File: config.mk
export PLATFORM = ihp-sg13g2
export DESIGN_NAME = prog_timer_flat
export DESIGN_NICKNAME = d
export VERILOG_FILES = /design/src/rtl/prog_timer_if.sv /design/src/rtl/prog_timer.sv /design/src/flat_wrapper.sv
export SDC_FILE = /design/constraint.sdc
export NUM_CORES = 1
export LEC_CHECK = 0
export BUFFER_PORTS_ARGS = -buffer_cell sg13g2_buf_2
export CAP_MARGIN = 25
export CORE_AREA = 20 20 111 114
export CTS_BUF_LIST = sg13g2_buf_4
export DETAILED_ROUTE_END_ITERATION = 7
export DIE_AREA = 0 0 131 134
export PLACE_DENSITY = 0.63
export RECOVER_POWER = 25
export SYNTH_ARGS = -nofsm -noshare
export SYNTH_HDL_FRONTEND = slang
export SYNTH_SLANG_ARGS = --single-unit
File: constraint.sdc
create_clock -name MasterClock -period 1.5 [get_ports MasterClock]
set_input_delay 0.3 -clock MasterClock [delete_from_list [all_inputs] [get_ports MasterClock]]
set_output_delay 0.3 -clock MasterClock [all_outputs]
set_load 0.01 [all_outputs]
File: src/rtl/prog_timer_if.sv
// CPU register-bus signals for prog_timer: write strobe, register select, write data.
interface prog_timer_if;
    logic       wr;
    logic [1:0] addr;
    logic [7:0] din;

    modport master (output wr, addr, din);
    modport slave  (input  wr, addr, din);
endinterface

File: src/rtl/prog_timer.sv
// 16-bit programmable down-counting interval timer with reload register, one-shot/continuous modes
// and latched interrupt. Optional tick prescaler enabled by defining PROG_TIMER_PRESCALE_EN.
module prog_timer (
    input  logic         MasterClock,
    input  logic         RESETL,
    prog_timer_if.slave  bus,
    input  logic         tick,
    input  logic         intack,
    output logic [15:0]  count,
    output logic         tc,
    output logic         irq,
    output logic         running
);

    typedef enum logic [1:0] {
        S_IDLE = 2'd0,
        S_LOAD = 2'd1,
        S_RUN  = 2'd2
    } state_t;

    state_t      state_q;
    logic [15:0] reload_q;
    logic [15:0] reload_d;
    logic [15:0] count_q;
    logic        cont_q;
    logic        irqen_q;
    logic        tc_q;
    logic        irq_q;

    logic        ctrl_wr;
    logic        start_cmd;
    logic        step;
    logic        at_zero;
    logic        tc_set;

    assign ctrl_wr   = bus.wr && (bus.addr == 2'd2);
    assign start_cmd = bus.din[0];
    assign at_zero   = (count_q == '0);

`ifdef PROG_TIMER_PRESCALE_EN
    logic [7:0] pscale_q;
    logic [7:0] pcnt_q;

    // >= rather than == keeps the divider from running away if P shrinks mid-count
    assign step = tick && (pcnt_q >= pscale_q);

    always_ff @(posedge MasterClock or negedge RESETL) begin
        if (!RESETL) begin
            pscale_q <= '0;
        end else if (bus.wr && (bus.addr == 2'd3)) begin
            pscale_q <= bus.din;
        end
    end
`else
    assign step = tick;
`endif

    // A control write in RUN pre-empts the count step, so it can never produce tc.
    assign tc_set = (state_q == S_RUN) && !ctrl_wr && step && at_zero;

    always_comb begin
        reload_d = reload_q;
        if (bus.wr && (bus.addr == 2'd0)) reload_d[7:0]  = bus.din;
        if (bus.wr && (bus.addr == 2'd1)) reload_d[15:8] = bus.din;
    end

    always_ff @(posedge MasterClock or negedge RESETL) begin
        if (!RESETL) begin
            state_q  <= S_IDLE;
            reload_q <= '0;
            count_q  <= '0;
            cont_q   <= 1'b0;
            irqen_q  <= 1'b0;
            tc_q     <= 1'b0;
            irq_q    <= 1'b0;
`ifdef PROG_TIMER_PRESCALE_EN
            pcnt_q   <= '0;
`endif
        end else begin
            tc_q     <= tc_set;
            reload_q <= reload_d;

            if (ctrl_wr) begin
                cont_q  <= bus.din[1];
                irqen_q <= bus.din[2];
            end

            case (state_q)
                S_IDLE: begin
                    if (ctrl_wr && start_cmd) state_q <= S_LOAD;
                end
                S_LOAD: begin
                    count_q <= reload_q;
                    state_q <= S_RUN;
`ifdef PROG_TIMER_PRESCALE_EN
                    pcnt_q  <= '0;
`endif
                end
                S_RUN: begin
                    if (ctrl_wr) begin
                        state_q <= start_cmd ? S_LOAD : S_IDLE;
                    end else if (step) begin
                        if (at_zero) begin
                            if (cont_q) count_q <= reload_q;
                            else        state_q <= S_IDLE;
                        end else begin
                            count_q <= count_q - 16'd1;
                        end
                    end
`ifdef PROG_TIMER_PRESCALE_EN
                    if (!ctrl_wr && tick) pcnt_q <= step ? '0 : pcnt_q + 8'd1;
`endif
                end
                default: state_q <= S_IDLE;
            endcase

            if (tc_set && irqen_q) irq_q <= 1'b1;
            else if (intack)       irq_q <= 1'b0;
        end
    end

    assign count   = count_q;
    assign tc      = tc_q;
    assign irq     = irq_q;
    assign running = (state_q == S_RUN);

endmodule
File: src/flat_wrapper.sv
// flat-port wrapper written by rule: the top's interface ports become plain ports
module prog_timer_flat 
  (MasterClock, RESETL, tick, intack, count, tc, irq, running, bus_wr, bus_addr, bus_din);
  prog_timer_if bus_i ();
  input  logic MasterClock;
  input  logic RESETL;
  input  logic tick;
  input  logic intack;
  output logic [15:0] count;
  output logic tc;
  output logic irq;
  output logic running;
  input wire logic [$bits(bus_i.wr)-1:0] bus_wr;
  input wire logic [$bits(bus_i.addr)-1:0] bus_addr;
  input wire logic [$bits(bus_i.din)-1:0] bus_din;
  assign bus_i.wr = bus_wr;
  assign bus_i.addr = bus_addr;
  assign bus_i.din = bus_din;
  prog_timer u_core (.MasterClock(MasterClock), .RESETL(RESETL), .bus(bus_i), .tick(tick), .intack(intack), .count(count), .tc(tc), .irq(irq), .running(running));
endmodule
File: ihp-sg13g2_excerpts/config.mk
# From ihp-sg13g2/config.mk (excerpt)
# The design's config.mk overrides what is set with ?=.
export DONT_USE_CELLS += \
sg13g2_lgcp_1 \
sg13g2_sighold \
sg13g2_slgcp_1 \
sg13g2_dfrbp_2
export IO_PLACER_V ?= Metal2
export IO_PLACER_H ?= Metal3
export MIN_ROUTING_LAYER    ?= Metal2
export MAX_ROUTING_LAYER    ?= Metal5
File: ihp-sg13g2_excerpts/tech.lef
# From ihp-sg13g2/lef/sg13g2_tech.lef (excerpt)
LAYER Metal2
  TYPE ROUTING ;
  DIRECTION VERTICAL ;
  PITCH 0.48 ;
  WIDTH 0.20 ;
END Metal2
LAYER Metal3
  TYPE ROUTING ;
  DIRECTION HORIZONTAL ;
  PITCH 0.42 ;
  WIDTH 0.20 ;
END Metal3
LAYER Metal4
  TYPE ROUTING ;
  DIRECTION VERTICAL ;
  PITCH 0.48 ;
  WIDTH 0.20 ;
END Metal4
LAYER Metal5
  TYPE ROUTING ;
  DIRECTION HORIZONTAL ;
  PITCH 0.42 ;
  WIDTH 0.20 ;
END Metal5
# From ihp-sg13g2/lef/sg13g2_stdcell.lef (excerpt)
SITE CoreSite
  CLASS CORE ;
  SIZE 0.48 BY 3.78 ;
END CoreSite
File: ihp-sg13g2_excerpts/setRC.tcl
# From ihp-sg13g2/setRC.tcl (excerpt)
# Resistance in kohm and capacitance in pF, per um of wire. Final timing uses extracted values instead.
set_layer_rc -layer Metal2 -resistance 2.53519E-03 -capacitance 1.69121E-04
set_layer_rc -layer Metal3 -resistance 1.54329E-03 -capacitance 1.82832E-04
set_layer_rc -layer Metal4 -resistance 6.31424E-04 -capacitance 1.66454E-04
set_layer_rc -layer Metal5 -resistance 6.84051E-04 -capacitance 8.57431E-05
set_wire_rc -signal -resistance 2.07259E-03 -capacitance 1.73072E-04
set_wire_rc -clock -resistance 2.48603E-03 -capacitance 1.44812E-04
File: ihp-sg13g2_excerpts/cells.lib
/* Parts of the Liberty data used for synthesis and timing (excerpt, values as in the source). It
   holds, for a selection of cell families, the type with the most instances after synthesis of run
   1. Some cells of the worst setup path after synthesis of run 1 are included. Some of that path's
   arcs have their delay table, with only the index points near the path's slews and loads. Where
   several tables fit an arc's edges, the slowest sets its delay; tables that set no delay on this
   path are left out. Everything else is left out. */
/* ihp-sg13g2/lib/sg13g2_stdcell_typ_1p20V_25C.lib */
library (sg13g2_stdcell_typ_1p20V_25C) {
  delay_model : table_lookup;
  capacitive_load_unit (1,pf);
  leakage_power_unit : "1pW";
  time_unit : "1ns";
  voltage_unit : "1V";
  nom_temperature : 25;
  nom_voltage : 1.2;
  operating_conditions (sg13g2_stdcell_typ_1p20V_25C) {
    process : 1;
    temperature : 25;
    voltage : 1.2;
  }
  lu_table_template (TIMING_DELAY_7x7ds1) {
    variable_1 : input_net_transition;
    variable_2 : total_output_net_capacitance;
  }
  cell (sg13g2_a22oi_1) {
    area : 10.8486;
    pin (Y) {
      direction : "output";
      function : "!((A1*A2)+(B1*B2))";
      timing () {
        related_pin : "B2";
        timing_sense : negative_unate;
        timing_type : combinational;
        when : "(A1 * !A2)";
        cell_fall (TIMING_DELAY_7x7ds1) {
          index_1 ("0.0186, 0.0966, 0.174");
          index_2 ("0.001, 0.0234, 0.039");
          values ( \
            "0.0346027, 0.128508, 0.192537", \
            "0.0598503, 0.170419, 0.23514", \
            "0.0741788, 0.206527, 0.275347" \
          );
        }
      }
    }
    pin (A1) {
      direction : "input";
      capacitance : 0.00310361;
    }
    pin (A2) {
      direction : "input";
      capacitance : 0.00309569;
    }
    pin (B1) {
      direction : "input";
      capacitance : 0.00303787;
    }
    pin (B2) {
      direction : "input";
      capacitance : 0.00301539;
    }
  }
  cell (sg13g2_and4_1) {
    area : 14.5152;
    pin (X) {
      direction : "output";
      function : "(A*B*C*D)";
      timing () {
        related_pin : "B";
        timing_sense : positive_unate;
        timing_type : combinational;
        cell_rise (TIMING_DELAY_7x7ds1) {
          index_1 ("0.0966, 0.174, 0.3294");
          index_2 ("0.001, 0.0234, 0.039");
          values ( \
            "0.157046, 0.240545, 0.285983", \
            "0.18056, 0.26552, 0.311143", \
            "0.217087, 0.304998, 0.350972" \
          );
        }
      }
    }
    pin (A) {
      direction : "input";
      capacitance : 0.00236977;
    }
    pin (B) {
      direction : "input";
      capacitance : 0.00249579;
    }
    pin (C) {
      direction : "input";
      capacitance : 0.00249119;
    }
    pin (D) {
      direction : "input";
      capacitance : 0.00249915;
    }
  }
  cell (sg13g2_buf_1) {
    area : 7.2576;
    pin (X) {
      direction : "output";
      function : "A";
      timing () {
        related_pin : "A";
        timing_sense : positive_unate;
        timing_type : combinational;
        cell_fall (TIMING_DELAY_7x7ds1) {
          index_1 ("0.0186, 0.0966");
          index_2 ("0.001, 0.0234, 0.039, 0.0648");
          values ( \
            "0.0526983, 0.107891, 0.142774, 0.200168", \
            "0.0854813, 0.142136, 0.177085, 0.234525" \
          );
        }
      }
    }
    pin (A) {
      direction : "input";
      capacitance : 0.00226339;
    }
  }
  cell (sg13g2_dfrbpq_1) {
    area : 48.9888;
    cell_leakage_power : 510.516;
    pin (Q) {
      direction : "output";
      function : "IQ";
    }
    pin (CLK) {
      direction : "input";
      capacitance : 0.00276968;
    }
    pin (D) {
      direction : "input";
      capacitance : 0.00141962;
    }
    pin (RESET_B) {
      direction : "input";
      capacitance : 0.00508666;
    }
    ff (IQ,IQN) {
      clear : "RESET_B'";
      clocked_on : "CLK";
      next_state : "D";
    }
  }
  cell (sg13g2_inv_1) {
    area : 5.4432;
    cell_leakage_power : 63.0032;
    pin (Y) {
      direction : "output";
      function : "!(A)";
    }
    pin (A) {
      direction : "input";
      capacitance : 0.00286745;
    }
  }
  cell (sg13g2_mux2_1) {
    area : 18.144;
    cell_leakage_power : 246.339;
    pin (X) {
      direction : "output";
      function : "(!S*A0)+(S*A1)";
    }
    pin (A0) {
      direction : "input";
      capacitance : 0.00278055;
    }
    pin (A1) {
      direction : "input";
      capacitance : 0.00288461;
    }
    pin (S) {
      direction : "input";
      capacitance : 0.00505031;
    }
  }
  cell (sg13g2_nor3_1) {
    area : 9.072;
    cell_leakage_power : 95.0841;
    pin (Y) {
      direction : "output";
      function : "!(A+B+C)";
    }
    pin (A) {
      direction : "input";
      capacitance : 0.00301098;
    }
    pin (B) {
      direction : "input";
      capacitance : 0.00302226;
    }
    pin (C) {
      direction : "input";
      capacitance : 0.00289876;
    }
  }
  cell (sg13g2_nor4_2) {
    area : 21.7728;
    pin (Y) {
      direction : "output";
      function : "!(A+B+C+D)";
      timing () {
        related_pin : "B";
        timing_sense : negative_unate;
        timing_type : combinational;
        cell_rise (TIMING_DELAY_7x7ds1) {
          index_1 ("0.0966, 0.174");
          index_2 ("0.001, 0.0468");
          values ( \
            "0.131772, 0.407908", \
            "0.148284, 0.429142" \
          );
        }
      }
    }
    pin (A) {
      direction : "input";
      capacitance : 0.00575888;
    }
    pin (B) {
      direction : "input";
      capacitance : 0.00571716;
    }
    pin (C) {
      direction : "input";
      capacitance : 0.00567206;
    }
    pin (D) {
      direction : "input";
      capacitance : 0.00553397;
    }
  }
  cell (sg13g2_o21ai_1) {
    area : 9.072;
    cell_leakage_power : 126.64;
    pin (Y) {
      direction : "output";
      function : "!((A1+A2)*B1)";
    }
    pin (A1) {
      direction : "input";
      capacitance : 0.00337155;
    }
    pin (A2) {
      direction : "input";
      capacitance : 0.0033406;
    }
    pin (B1) {
      direction : "input";
      capacitance : 0.00320963;
    }
  }
}
==> Cells and area after synthesis of run 1, for the excerpt's cell types <==
{ "synth_cells_by_type": {"columns": ["cell", "count", "area_um2"], "rows": [
  ["dfrbpq_1", 38, 1861.6],
  ["o21ai_1", 24, 217.7],
  ["inv_1", 22, 119.8],
  ["mux2_1", 17, 308.4],
  ["nor3_1", 15, 136.1],
  ["a22oi_1", 7, 75.9],
  ["buf_1", 6, 43.5],
  ["nor4_2", 2, 43.5],
  ["and4_1", 2, 29.0],
  ["types not in the excerpt (20)", 82, 791.1],
  ["all cells", 215, 3626.7]
]} }

==> Worst setup path after synthesis of run 1, arc by arc <==
Ideal clock, no wire load.
{ "synth_path_start": {"kind": "register -> register", "launch_clk_at_ns": 0.0000} }
{ "synth_path_arcs": {"columns": ["cell", "arc", "edges", "input_slew_ns", "output_load_pF", "arc_delay_ns", "out_arrival_ns"], "rows": [
  ["dfrbpq_1", "CLK->Q", "rise->fall", 0.0000, 0.0330, 0.2213, 0.2213],
  ["nor4_2", "B->Y", "fall->rise", 0.1071, 0.0185, 0.2396, 0.4609],
  ["and4_1", "B->X", "rise->rise", 0.2175, 0.0087, 0.2203, 0.6812],
  ["buf_8", "A->X", "rise->rise", 0.0637, 0.0216, 0.0858, 0.7670],
  ["a22oi_1", "B2->Y", "rise->fall", 0.0264, 0.0022, 0.0424, 0.8094],
  ["buf_1", "A->X", "fall->fall", 0.0574, 0.0135, 0.1003, 0.9097],
  ["buf_1", "A->X", "fall->fall", 0.0517, 0.0302, 0.1378, 1.0474],
  ["a221oi_1", "A1->Y", "fall->rise", 0.1004, 0.0014, 0.1398, 1.1872]
]} }
{ "synth_capture": {"arrival_time_ns": 1.1872, "t_required_ns": 1.3580, "setup_slack_ns": 0.1708} }

==> results.sh, run 1 <==
export IMPL_swShare_pct=26.8
export IMPL_dp_hpwl_um=5830
export IMPL_drv_cap=0
export IMPL_synth_distinct_cells=29
export IMPL_ir_drop_uv=3990
export IMPL_gp_congestion=0.490
export IMPL_power_switching_w=0.000857
export IMPL_max_freq_mhz=719
export IMPL_intPower_w=0.00234
export IMPL_tightest_slew_ns=0.253
export IMPL_grt_start_max_net_pins=9
export IMPL_ctsHtreeMaxLevel=3
export IMPL_cts_buffers=9
export IMPL_worstHoldStart="bus_din[5]"
export IMPL_cts_buffer_depth=2
export IMPL_area_growth_pct=17.3
export IMPL_remaining_drc_errors=0
export IMPL_r2r_slack_ns=0.11
export IMPL_relSlewSlack_pct=89.9
export IMPL_worst_setup_path_type="flip-flop to flip-flop"
export IMPL_startpoint_type="flip-flop"
export IMPL_coreArea_sq_um=8230
export IMPL_vias=1759
export IMPL_wl_per_cell_um=26.2
export IMPL_ioPinCount=34
export IMPL_p_seq_share_pct=61.3
export IMPL_antenna_cells=0
export IMPL_report_final_slew_viol_count=0
export IMPL_rr_startpoint="u_core.count[8]"
export IMPL_clock_latency_ns=0.23
export IMPL_leakage_nw=265
export IMPL_min_path_cells=3
export IMPL_worstPathRequired_ns=1.58
export IMPL_status="completed"
export IMPL_antenna_found_initial=0
export IMPL_syn_nets=230
export IMPL_fin_util_pct=51.7
export IMPL_grt_pass1_wl_um=11600
export IMPL_ctsHoldBuffers=0
export IMPL_wl_metal3_um=3470
export IMPL_track_usage_pct=6.17
export IMPL_regToRegEndpoint="u_core.count[10]"
export IMPL_tns_ns=0
export IMPL_rows=24
export IMPL_dieArea_sq_um=17600
export IMPL_synth_ff_type="dfrbpq_1"
export IMPL_fin_crit_sh_pct=92.7
export IMPL_finClkSkew_ns=0.00643
export IMPL_synth_seq_area_share_pct=51.3
export IMPL_p_comb_share_pct=24.8
export IMPL_routed_wl_um=7490
export IMPL_drive_gt1_share_pct=16.4
export IMPL_synth_seq_cells=38
export IMPL_syn_inst=215
export IMPL_endpoint_kind="flip-flop"
export IMPL_fanout_violations=0
export IMPL_crit_fanout=8
export IMPL_p_per_area_nw_per_um2=751
export IMPL_reg2reg_depth=6
export IMPL_final_hold_viol_count=0
export IMPL_tapCellCount=0
export IMPL_cts_root_buf="buf_4"
export IMPL_hold_slack_ns=0.243
export IMPL_critPathArrivalTime_ns=1.47
export IMPL_clkPwrFrac_pct=13.9
export IMPL_grt_overflow_total=0
export IMPL_final_nets=301
export IMPL_min_to="u_core.reload_q[5]"
export IMPL_syn_area_per_cell_sq_um=16.9
export IMPL_wl_metal2_um=3800
export IMPL_portBuffers=33
export IMPL_cts_clk_slew_worst_paths_ns=0.04
export IMPL_hold_class="input pin to flip-flop"
export IMPL_first_pass_iters=4
export IMPL_period_needed_ns=1.39
export IMPL_via_per_inst=6.15
export IMPL_drt_initial_drc_count=145
export IMPL_fp_dieW_um=131
export IMPL_ant_nets=0
export IMPL_fp_dieH_um=134
export IMPL_clock_sinks=38
export IMPL_layout_common_cells="38 x dfrbpq_1, 35 x buf_1, 33 x buf_2, 24 x inv_1, 24 x o21ai_1"
export IMPL_rsz0062_at_grt="no"
export IMPL_final_common_cell="dfrbpq_1"
export IMPL_ys_warn_count=1
export IMPL_wl_metal4_um=227
export IMPL_start_util_pct=44.1
export IMPL_syn_area_sq_um=3630
export IMPL_grt_pass1_vias=1767
export IMPL_setup_violations=0
export IMPL_cts_tree="done"
## registers in the layout (all words and copies together), names as in the netlist
name and count:
u_core.reload_q 16, u_core.irq 1, u_core.cont_q 1, u_core.tc 1
u_core.state_q 2, u_core.irqen_q 1, u_core.count 16
## power groups by stage
stage          Combinational [W]  Sequential (W)  Clock, W
5_1_grt                 0.000880         0.00199  0.000505
3_5_place_dp            0.000791         0.00197         0
4_1_cts                 0.000796         0.00195  0.000463
3_3_place_gp            0.000785         0.00196         0
2_1_floorplan           0.000376         0.00199         0
6_report                0.000791         0.00196  0.000444
## stage by stage
stage	cell area, sq um	setup WS (ns)	instances	power [W]
final	4250	0.110	286	0.00319
after global routing	4250	0.0101	286	0.00337
after CTS	4230	0.0139	285	0.00321
after detailed placement	4090	0.0270	274	0.00276
after global placement	4090	0.109	274	0.00274
after floorplan	3630	0.171	215	0.00236
## Yosys cell counts (all sizes together) (3+ instances only)
cell type | instances | area, sq um
buf | 9 | 90.7
a22oi | 7 | 75.9
nand3b | 3 | 38.1
nor3 | 15 | 136
dfrbpq | 38 | 1860
nand2 | 15 | 109
nand3 | 10 | 90.7
a21oi | 9 | 87.1
o21ai | 24 | 218
nor4 | 7 | 98.0
nor2 | 12 | 87.1
a21o | 4 | 50.8
mux2 | 17 | 308
nand2b | 4 | 36.3
inv | 22 | 120
nand4 | 5 | 54.4
nor2b | 3 | 27.2
## per-layer routing
layer	up-vias	part of all wire (%)	track usage (%)
Metal5	-	0	0
Metal2	789	51	15.8
Metal4	0	3.0	0
Metal3	30	46	9.75
Metal1	940	-	-
## what timing repair did
action | 4_1_cts | 5_1_grt
endpoints found under the setup margin | 0 | 17
setup buffers | 0 | 1
resized for setup | 0 | 1
## logic make-up after synthesis
| kind of cell | count (synthesis) | share of synthesized area, % |
|---|---|---|
| and+or+nand+nor | 84 | 22.1 |
| muxes | 17 | 8.50 |
| DFF | 38 | 51.3 |
| AOI/OAI and AO/OA | 45 | 12.3 |
| buffers and inverters | 31 | 5.80 |
## worst max-delay path by stage
stage | startpoint | to | depth (start not counted) | slack, ns
finish | u_core.count[8] | u_core.count[10] | 6 | 0.11
global route | u_core.count[9] | u_core.count[10] | 6 | 0.01
CTS | u_core.count[5] | u_core.count[10] | 5 | 0.01
detailed placement | u_core.count[5] | u_core.count[10] | 5 | 0.03
global placement | u_core.count[8] | u_core.count[10] | 5 | 0.11
floorplan | u_core.count[0] | u_core.count[10] | 7 | 0.17
## cell type report
type	count	area, sq um
Clock buffer	9	131
Multi-Input combinational cell	146	1560
Sequential cell	38	1860
Clock inverter	2	10.9
Inverter	22	120
Timing Repair Buffer	69	568
Fill cell	494	3980
## critical path, cell delays in order, from the launching register on
cell      delay, ns
dfrbpq_1       0.23
nor4_2         0.24
and4_1         0.26
a22oi_1        0.10
buf_4          0.11
buf_1          0.14
a221oi_1       0.16
No activity file was read; power rests on OpenSTA's default activity.
==> run 2, diff against run 1 <==
--- a/config.mk
+++ b/config.mk
@@ -7,11 +7,11 @@
 export LEC_CHECK = 0
 export BUFFER_PORTS_ARGS = -buffer_cell sg13g2_buf_2
 export CAP_MARGIN = 25
-export CORE_AREA = 20 20 111 114
+export CORE_AREA = 20 20 106 109
 export CTS_BUF_LIST = sg13g2_buf_4
 export DETAILED_ROUTE_END_ITERATION = 7
-export DIE_AREA = 0 0 131 134
-export PLACE_DENSITY = 0.63
+export DIE_AREA = 0 0 126 129
+export PLACE_DENSITY = 0.7
 export RECOVER_POWER = 25
 export SYNTH_ARGS = -nofsm -noshare
 export SYNTH_HDL_FRONTEND = slang
==> run 2 against run 1 <==
  * Critical path depth rose by 1
  * Core utilization rose by 8.1 points
  * Clock power rose by 2%
  * Critical path type unchanged
==> results.sh, run 2 (same netlist as run 1, synthesis figures left out) <==
export IMPL_status="completed"
export IMPL_grt_start_max_net_pins=9
export IMPL_remaining_drc_errors=0
export IMPL_fin_util_pct=59.8
export IMPL_ir_drop_uv=7550
export IMPL_final_common_cell="dfrbpq_1"
export IMPL_detailedPlace_worstSlack_ns=0.112
export IMPL_crit_fanout=8
export IMPL_grt_overflow_total=0
export IMPL_drive_gt1_share_pct=16.4
export IMPL_wl_per_cell_um=25.4
export IMPL_clock_latency_ns=0.23
export IMPL_cts_buffer_depth=2
export IMPL_setup_violations=0
export IMPL_antenna_found_initial=0
export IMPL_antenna_cells=0
export IMPL_gp_congestion=0.503
export IMPL_worst_setup_path_type="flip-flop to flip-flop"
export IMPL_grt_pass1_wl_um=11500
export IMPL_finClkSkew_ns=0.00512
export IMPL_power_w=0.00320
export IMPL_layout_common_cells="38 x dfrbpq_1, 35 x buf_1, 35 x buf_2, 24 x inv_1, 24 x o21ai_1"
export IMPL_first_pass_iters=4
export IMPL_max_freq_mhz=701
export IMPL_report_final_slew_viol_count=0
export IMPL_area_growth_pct=17.2
export IMPL_vias=1783
export IMPL_fp_dieW_um=126
export IMPL_drv_cap=0
export IMPL_fanout_violations=0
export IMPL_rows=22
export IMPL_ctsHoldBuffers=0
export IMPL_critPathArrivalTime_ns=1.51
export IMPL_via_per_inst=6.21
export IMPL_final_hold_viol_count=0
export IMPL_hold_slack_ns=0.240
export IMPL_routed_wl_um=7280
export IMPL_dp_hpwl_um=5770
export IMPL_drt_initial_drc_count=99
export IMPL_final_nets=302
export IMPL_tightest_slew_ns=0.312
export IMPL_leakage_nw=199
export IMPL_cts_buffers=9
export IMPL_grt_pass1_vias=1854
export IMPL_period_needed_ns=1.43
export IMPL_coreArea_sq_um=7110
export IMPL_cts_tree="done"
export IMPL_fin_crit_sh_pct=95.0
export IMPL_fin_ws_ns=0.0745
export IMPL_ioPinCount=34
export IMPL_clock_sinks=38
export IMPL_endpoint_kind="flip-flop"
export IMPL_ctsHtreeMaxLevel=3
export IMPL_fp_dieH_um=129
export IMPL_tapCellCount=0
export IMPL_dieArea_sq_um=16300
export IMPL_relSlewSlack_pct=87.6
export IMPL_start_util_pct=51.0
export IMPL_hold_class="input pin to flip-flop"
export IMPL_tns_ns=0
export IMPL_portBuffers=33
export IMPL_p_per_area_nw_per_um2=753
export IMPL_cts_root_buf="buf_4"
export IMPL_track_usage_pct=6.51
export IMPL_worstPathRequired_ns=1.58
export IMPL_cts_clk_slew_worst_paths_ns=0.04
export IMPL_ant_nets=0
export IMPL_startpoint_type="flip-flop"
[run 2: final timing paths]
| kind | start | endpoint | slack, ns | cells after the start |
|---|---|---|---|---|
| max | u_core.count[1] | u_core.count[10] | 0.07 | 7 |
| min | bus_din[5] | u_core.reload_q[5] | 0.24 | 3 |
| max reg2reg | u_core.count[1] | u_core.count[10] | 0.07 | 7 |
| min reg2reg | u_core.state_q[0] | u_core.state_q[0] | 0.30 | 1 |
| max in group asynchronous | RESETL | u_core.irq | 0.80 | 2 |
| min in group asynchronous | RESETL | u_core.count[13] | 0.41 | 1 |
[run 2: final cells by class]
cell class	instances	area [sq um]
clock inverter	2	10.9
clock buffer	9	131
multi-input combinational	146	1550
sequential	38	1860
timing repair buffer	70	572
fill	379	2860
inverter	22	120
[run 2: timing repair]
item                       4_1_cts  5_1_grt
setup endpoints to repair        0        5
setup buffers                    0        2
gates resized for setup          0        1
[run 2: routing by layer]
layer / track usage, % / wire, um / vias up
Metal4: 0.389 / 301 / 0
Metal5: 0 / 0 / -
Metal1: - / - / 938
Metal2: 16.1 / 3730 / 789
Metal3: 10.4 / 3250 / 56
[run 2: report_power, final]
| group | total [W] | internal [W] | switching [W] |
|---|---|---|---|
| clock | 0.000453 | 0.000224 | 0.000229 |
| combinational | 0.000804 | 0.000361 | 0.000443 |
| sequential | 0.00194 | 0.00175 | 0.000187 |
[run 2: worst max-delay path, stage by stage (launching register included)]
cell and delay [ns]:
dfrbpq_1 0.23, nor4_2 0.23, and4_1 0.27, a22oi_1 0.13, buf_1 0.10, buf_2 0.11, buf_2 0.10, a221oi_1 0.13
[run 2: through the flow]
stage | std cells | instance area (sq um)
floorplan | 215 | 3630
detailed placement | 274 | 4100
global placement | 274 | 4100
CTS | 285 | 4240
finish | 287 | 4250
global route | 287 | 4250
==> run 3, diff against run 2 <==
--- a/config.mk
+++ b/config.mk
@@ -11,8 +11,8 @@
 export CTS_BUF_LIST = sg13g2_buf_4
 export DETAILED_ROUTE_END_ITERATION = 7
 export DIE_AREA = 0 0 126 129
-export PLACE_DENSITY = 0.7
-export RECOVER_POWER = 25
+export PLACE_DENSITY = 0.73
+export RECOVER_POWER = 50
 export SYNTH_ARGS = -nofsm -noshare
 export SYNTH_HDL_FRONTEND = slang
 export SYNTH_SLANG_ARGS = --single-unit
==> run 3 against run 2 <==
  * Core utilization rose by 0.077 points
  * Die area stayed put
  * First-iteration DRC count decreased by 3.0%
  * Largest power group unchanged
  * Sequential cell count unchanged
==> results.sh, run 3 (same netlist as run 1, synthesis figures left out) <==
export IMPL_grt_start_max_net_pins=9
export IMPL_final_hold_viol_count=0
export IMPL_p_comb_share_pct=25.5
export IMPL_grt_pass1_vias=1781
export IMPL_hold_class="input pin to flip-flop"
export IMPL_grt_pass1_wl_um=11600
export IMPL_dieArea_sq_um=16300
export IMPL_gp_congestion=0.487
export IMPL_via_per_inst=6.35
export IMPL_critPathArrivalTime_ns=1.53
export IMPL_clock_latency_ns=0.23
export IMPL_regArea_sq_um=1860
export IMPL_num_fill_cells=392
export IMPL_ctsHtreeMaxLevel=3
export IMPL_p_seq_share_pct=60.3
export IMPL_cts_buffer_depth=2
export IMPL_clkPwrFrac_pct=14.2
export IMPL_clock_sinks=38
export IMPL_fp_dieH_um=129
export IMPL_vias=1817
export IMPL_ir_drop_uv=5810
export IMPL_finClkSkew_ns=0.00940
export IMPL_drt_initial_drc_count=96
export IMPL_antenna_cells=0
export IMPL_status="completed"
export IMPL_cts_buffers=9
export IMPL_coreArea_sq_um=7110
export IMPL_fin_util_pct=59.9
export IMPL_tapCellCount=0
export IMPL_cts_clk_slew_worst_paths_ns=0.05
export IMPL_wl_per_cell_um=26.2
export IMPL_drv_cap=0
export IMPL_grt_overflow_total=0
export IMPL_endpoint_kind="flip-flop"
export IMPL_remaining_drc_errors=0
export IMPL_ctsHoldBuffers=0
export IMPL_crit_fanout=7
export IMPL_tightest_slew_ns=0.244
export IMPL_ant_nets=0
export IMPL_track_usage_pct=6.70
export IMPL_report_final_slew_viol_count=0
export IMPL_antenna_found_initial=0
export IMPL_fp_dieW_um=126
export IMPL_leakage_nw=199
export IMPL_final_nets=301
export IMPL_period_needed_ns=1.43
export IMPL_dp_hpwl_um=5780
export IMPL_p_per_area_nw_per_um2=757
export IMPL_dp_cells=273
export IMPL_power_switching_w=0.000877
export IMPL_rows=22
export IMPL_fin_crit_sh_pct=95.3
export IMPL_multiInputGateArea_sq_um=1560
export IMPL_startpoint_type="flip-flop"
export IMPL_cts_tree="done"
export IMPL_worst_setup_path_type="flip-flop to flip-flop"
export IMPL_fanout_violations=0
export IMPL_area_growth_pct=17.3
export IMPL_relSlewSlack_pct=90.3
export IMPL_max_freq_mhz=700
export IMPL_first_pass_iters=4
export IMPL_drive_gt1_share_pct=16.1
export IMPL_portBuffers=33
export IMPL_fin_ws_ns=0.0709
export IMPL_ioPinCount=34
export IMPL_final_common_cell="dfrbpq_1"
export IMPL_routed_wl_um=7500
export IMPL_detailedPlace_worstSlack_ns=0.0673
export IMPL_intPower_w=0.00235
export IMPL_final_cells=286
export IMPL_layout_common_cells="38 x dfrbpq_1, 36 x buf_1, 32 x buf_2, 24 x inv_1, 24 x o21ai_1"
export IMPL_start_util_pct=51.0
export IMPL_cts_root_buf="buf_4"
export IMPL_swShare_pct=27.2
export IMPL_worstPathRequired_ns=1.60
export IMPL_setup_violations=0
## run 3: changes by cell type in the layout (fill, tap and decap cells not counted)
| cell | delta |
|---|---|
| buf_8 | +1 |
| and4_1 | -1 |
| and4_2 | +1 |
| buf_1 | +1 |
| buf_2 | -3 |
## run 3: worst paths after layout
path	from	endpoint	slack, ns	depth (start not counted)
worst max register to register	u_core.count[5]	u_core.count[3]	0.07	6
min in group asynchronous	RESETL	u_core.count[10]	0.41	1
worst min register to register	u_core.state_q[0]	u_core.state_q[0]	0.30	1
max in group asynchronous	RESETL	u_core.reload_q[14]	0.78	2
worst min-delay path	bus_din[7]	u_core.reload_q[7]	0.24	3
worst max-delay path	u_core.count[5]	u_core.count[3]	0.07	6
## run 3: timing repair
item	4_1_cts	5_1_grt
setup buffers	0	2
gates resized for setup	0	2
endpoints found under the setup margin	0	12
## run 3: layout make-up
type / instances / area share, %
Multi-Input combinational cell: 146 / 36.6
Clock inverter: 2 / 0.256
Clock buffer: 9 / 3.07
Timing Repair Buffer: 69 / 13.5
Sequential cell: 38 / 43.8
Inverter: 22 / 2.81
## run 3: critical path, cell delays in order (launching register included)
cell and delay [ns]:
dfrbpq_1 0.25, nor3_1 0.20, and4_2 0.29, a21oi_2 0.13, buf_1 0.18, mux2_1 0.16, a22oi_1 0.09
## run 3: metrics by stage
step / setup TNS, ns / area (sq um) / total power [W] / hold slack, ns
2_1_floorplan: 0 / 3630 / 0.00236 / 0.257
5_1_grt: -0.00500 / 4250 / 0.00339 / 0.222
4_1_cts: 0 / 4240 / 0.00323 / 0.234
3_5_place_dp: 0 / 4100 / 0.00277 / 0.284
6_report: 0 / 4250 / 0.00322 / 0.244
3_3_place_gp: 0 / 4100 / 0.00274 / 0.286
## run 3: power by group through the flow
stage	logic [W]	registers (W)	clock network, W
2_1_floorplan	0.000376	0.00199	0
3_3_place_gp	0.000796	0.00194	0
3_5_place_dp	0.000810	0.00196	0
4_1_cts	0.000817	0.00194	0.000466
5_1_grt	0.000914	0.00197	0.000503
6_report	0.000823	0.00194	0.000458
## run 3: layer usage
layer	up-vias	global-route usage, %	wire [um]
Metal1	941	-	-
Metal5	-	0	0
Metal3	34	10.4	3440
Metal4	0	0.210	267
Metal2	842	17.2	3790
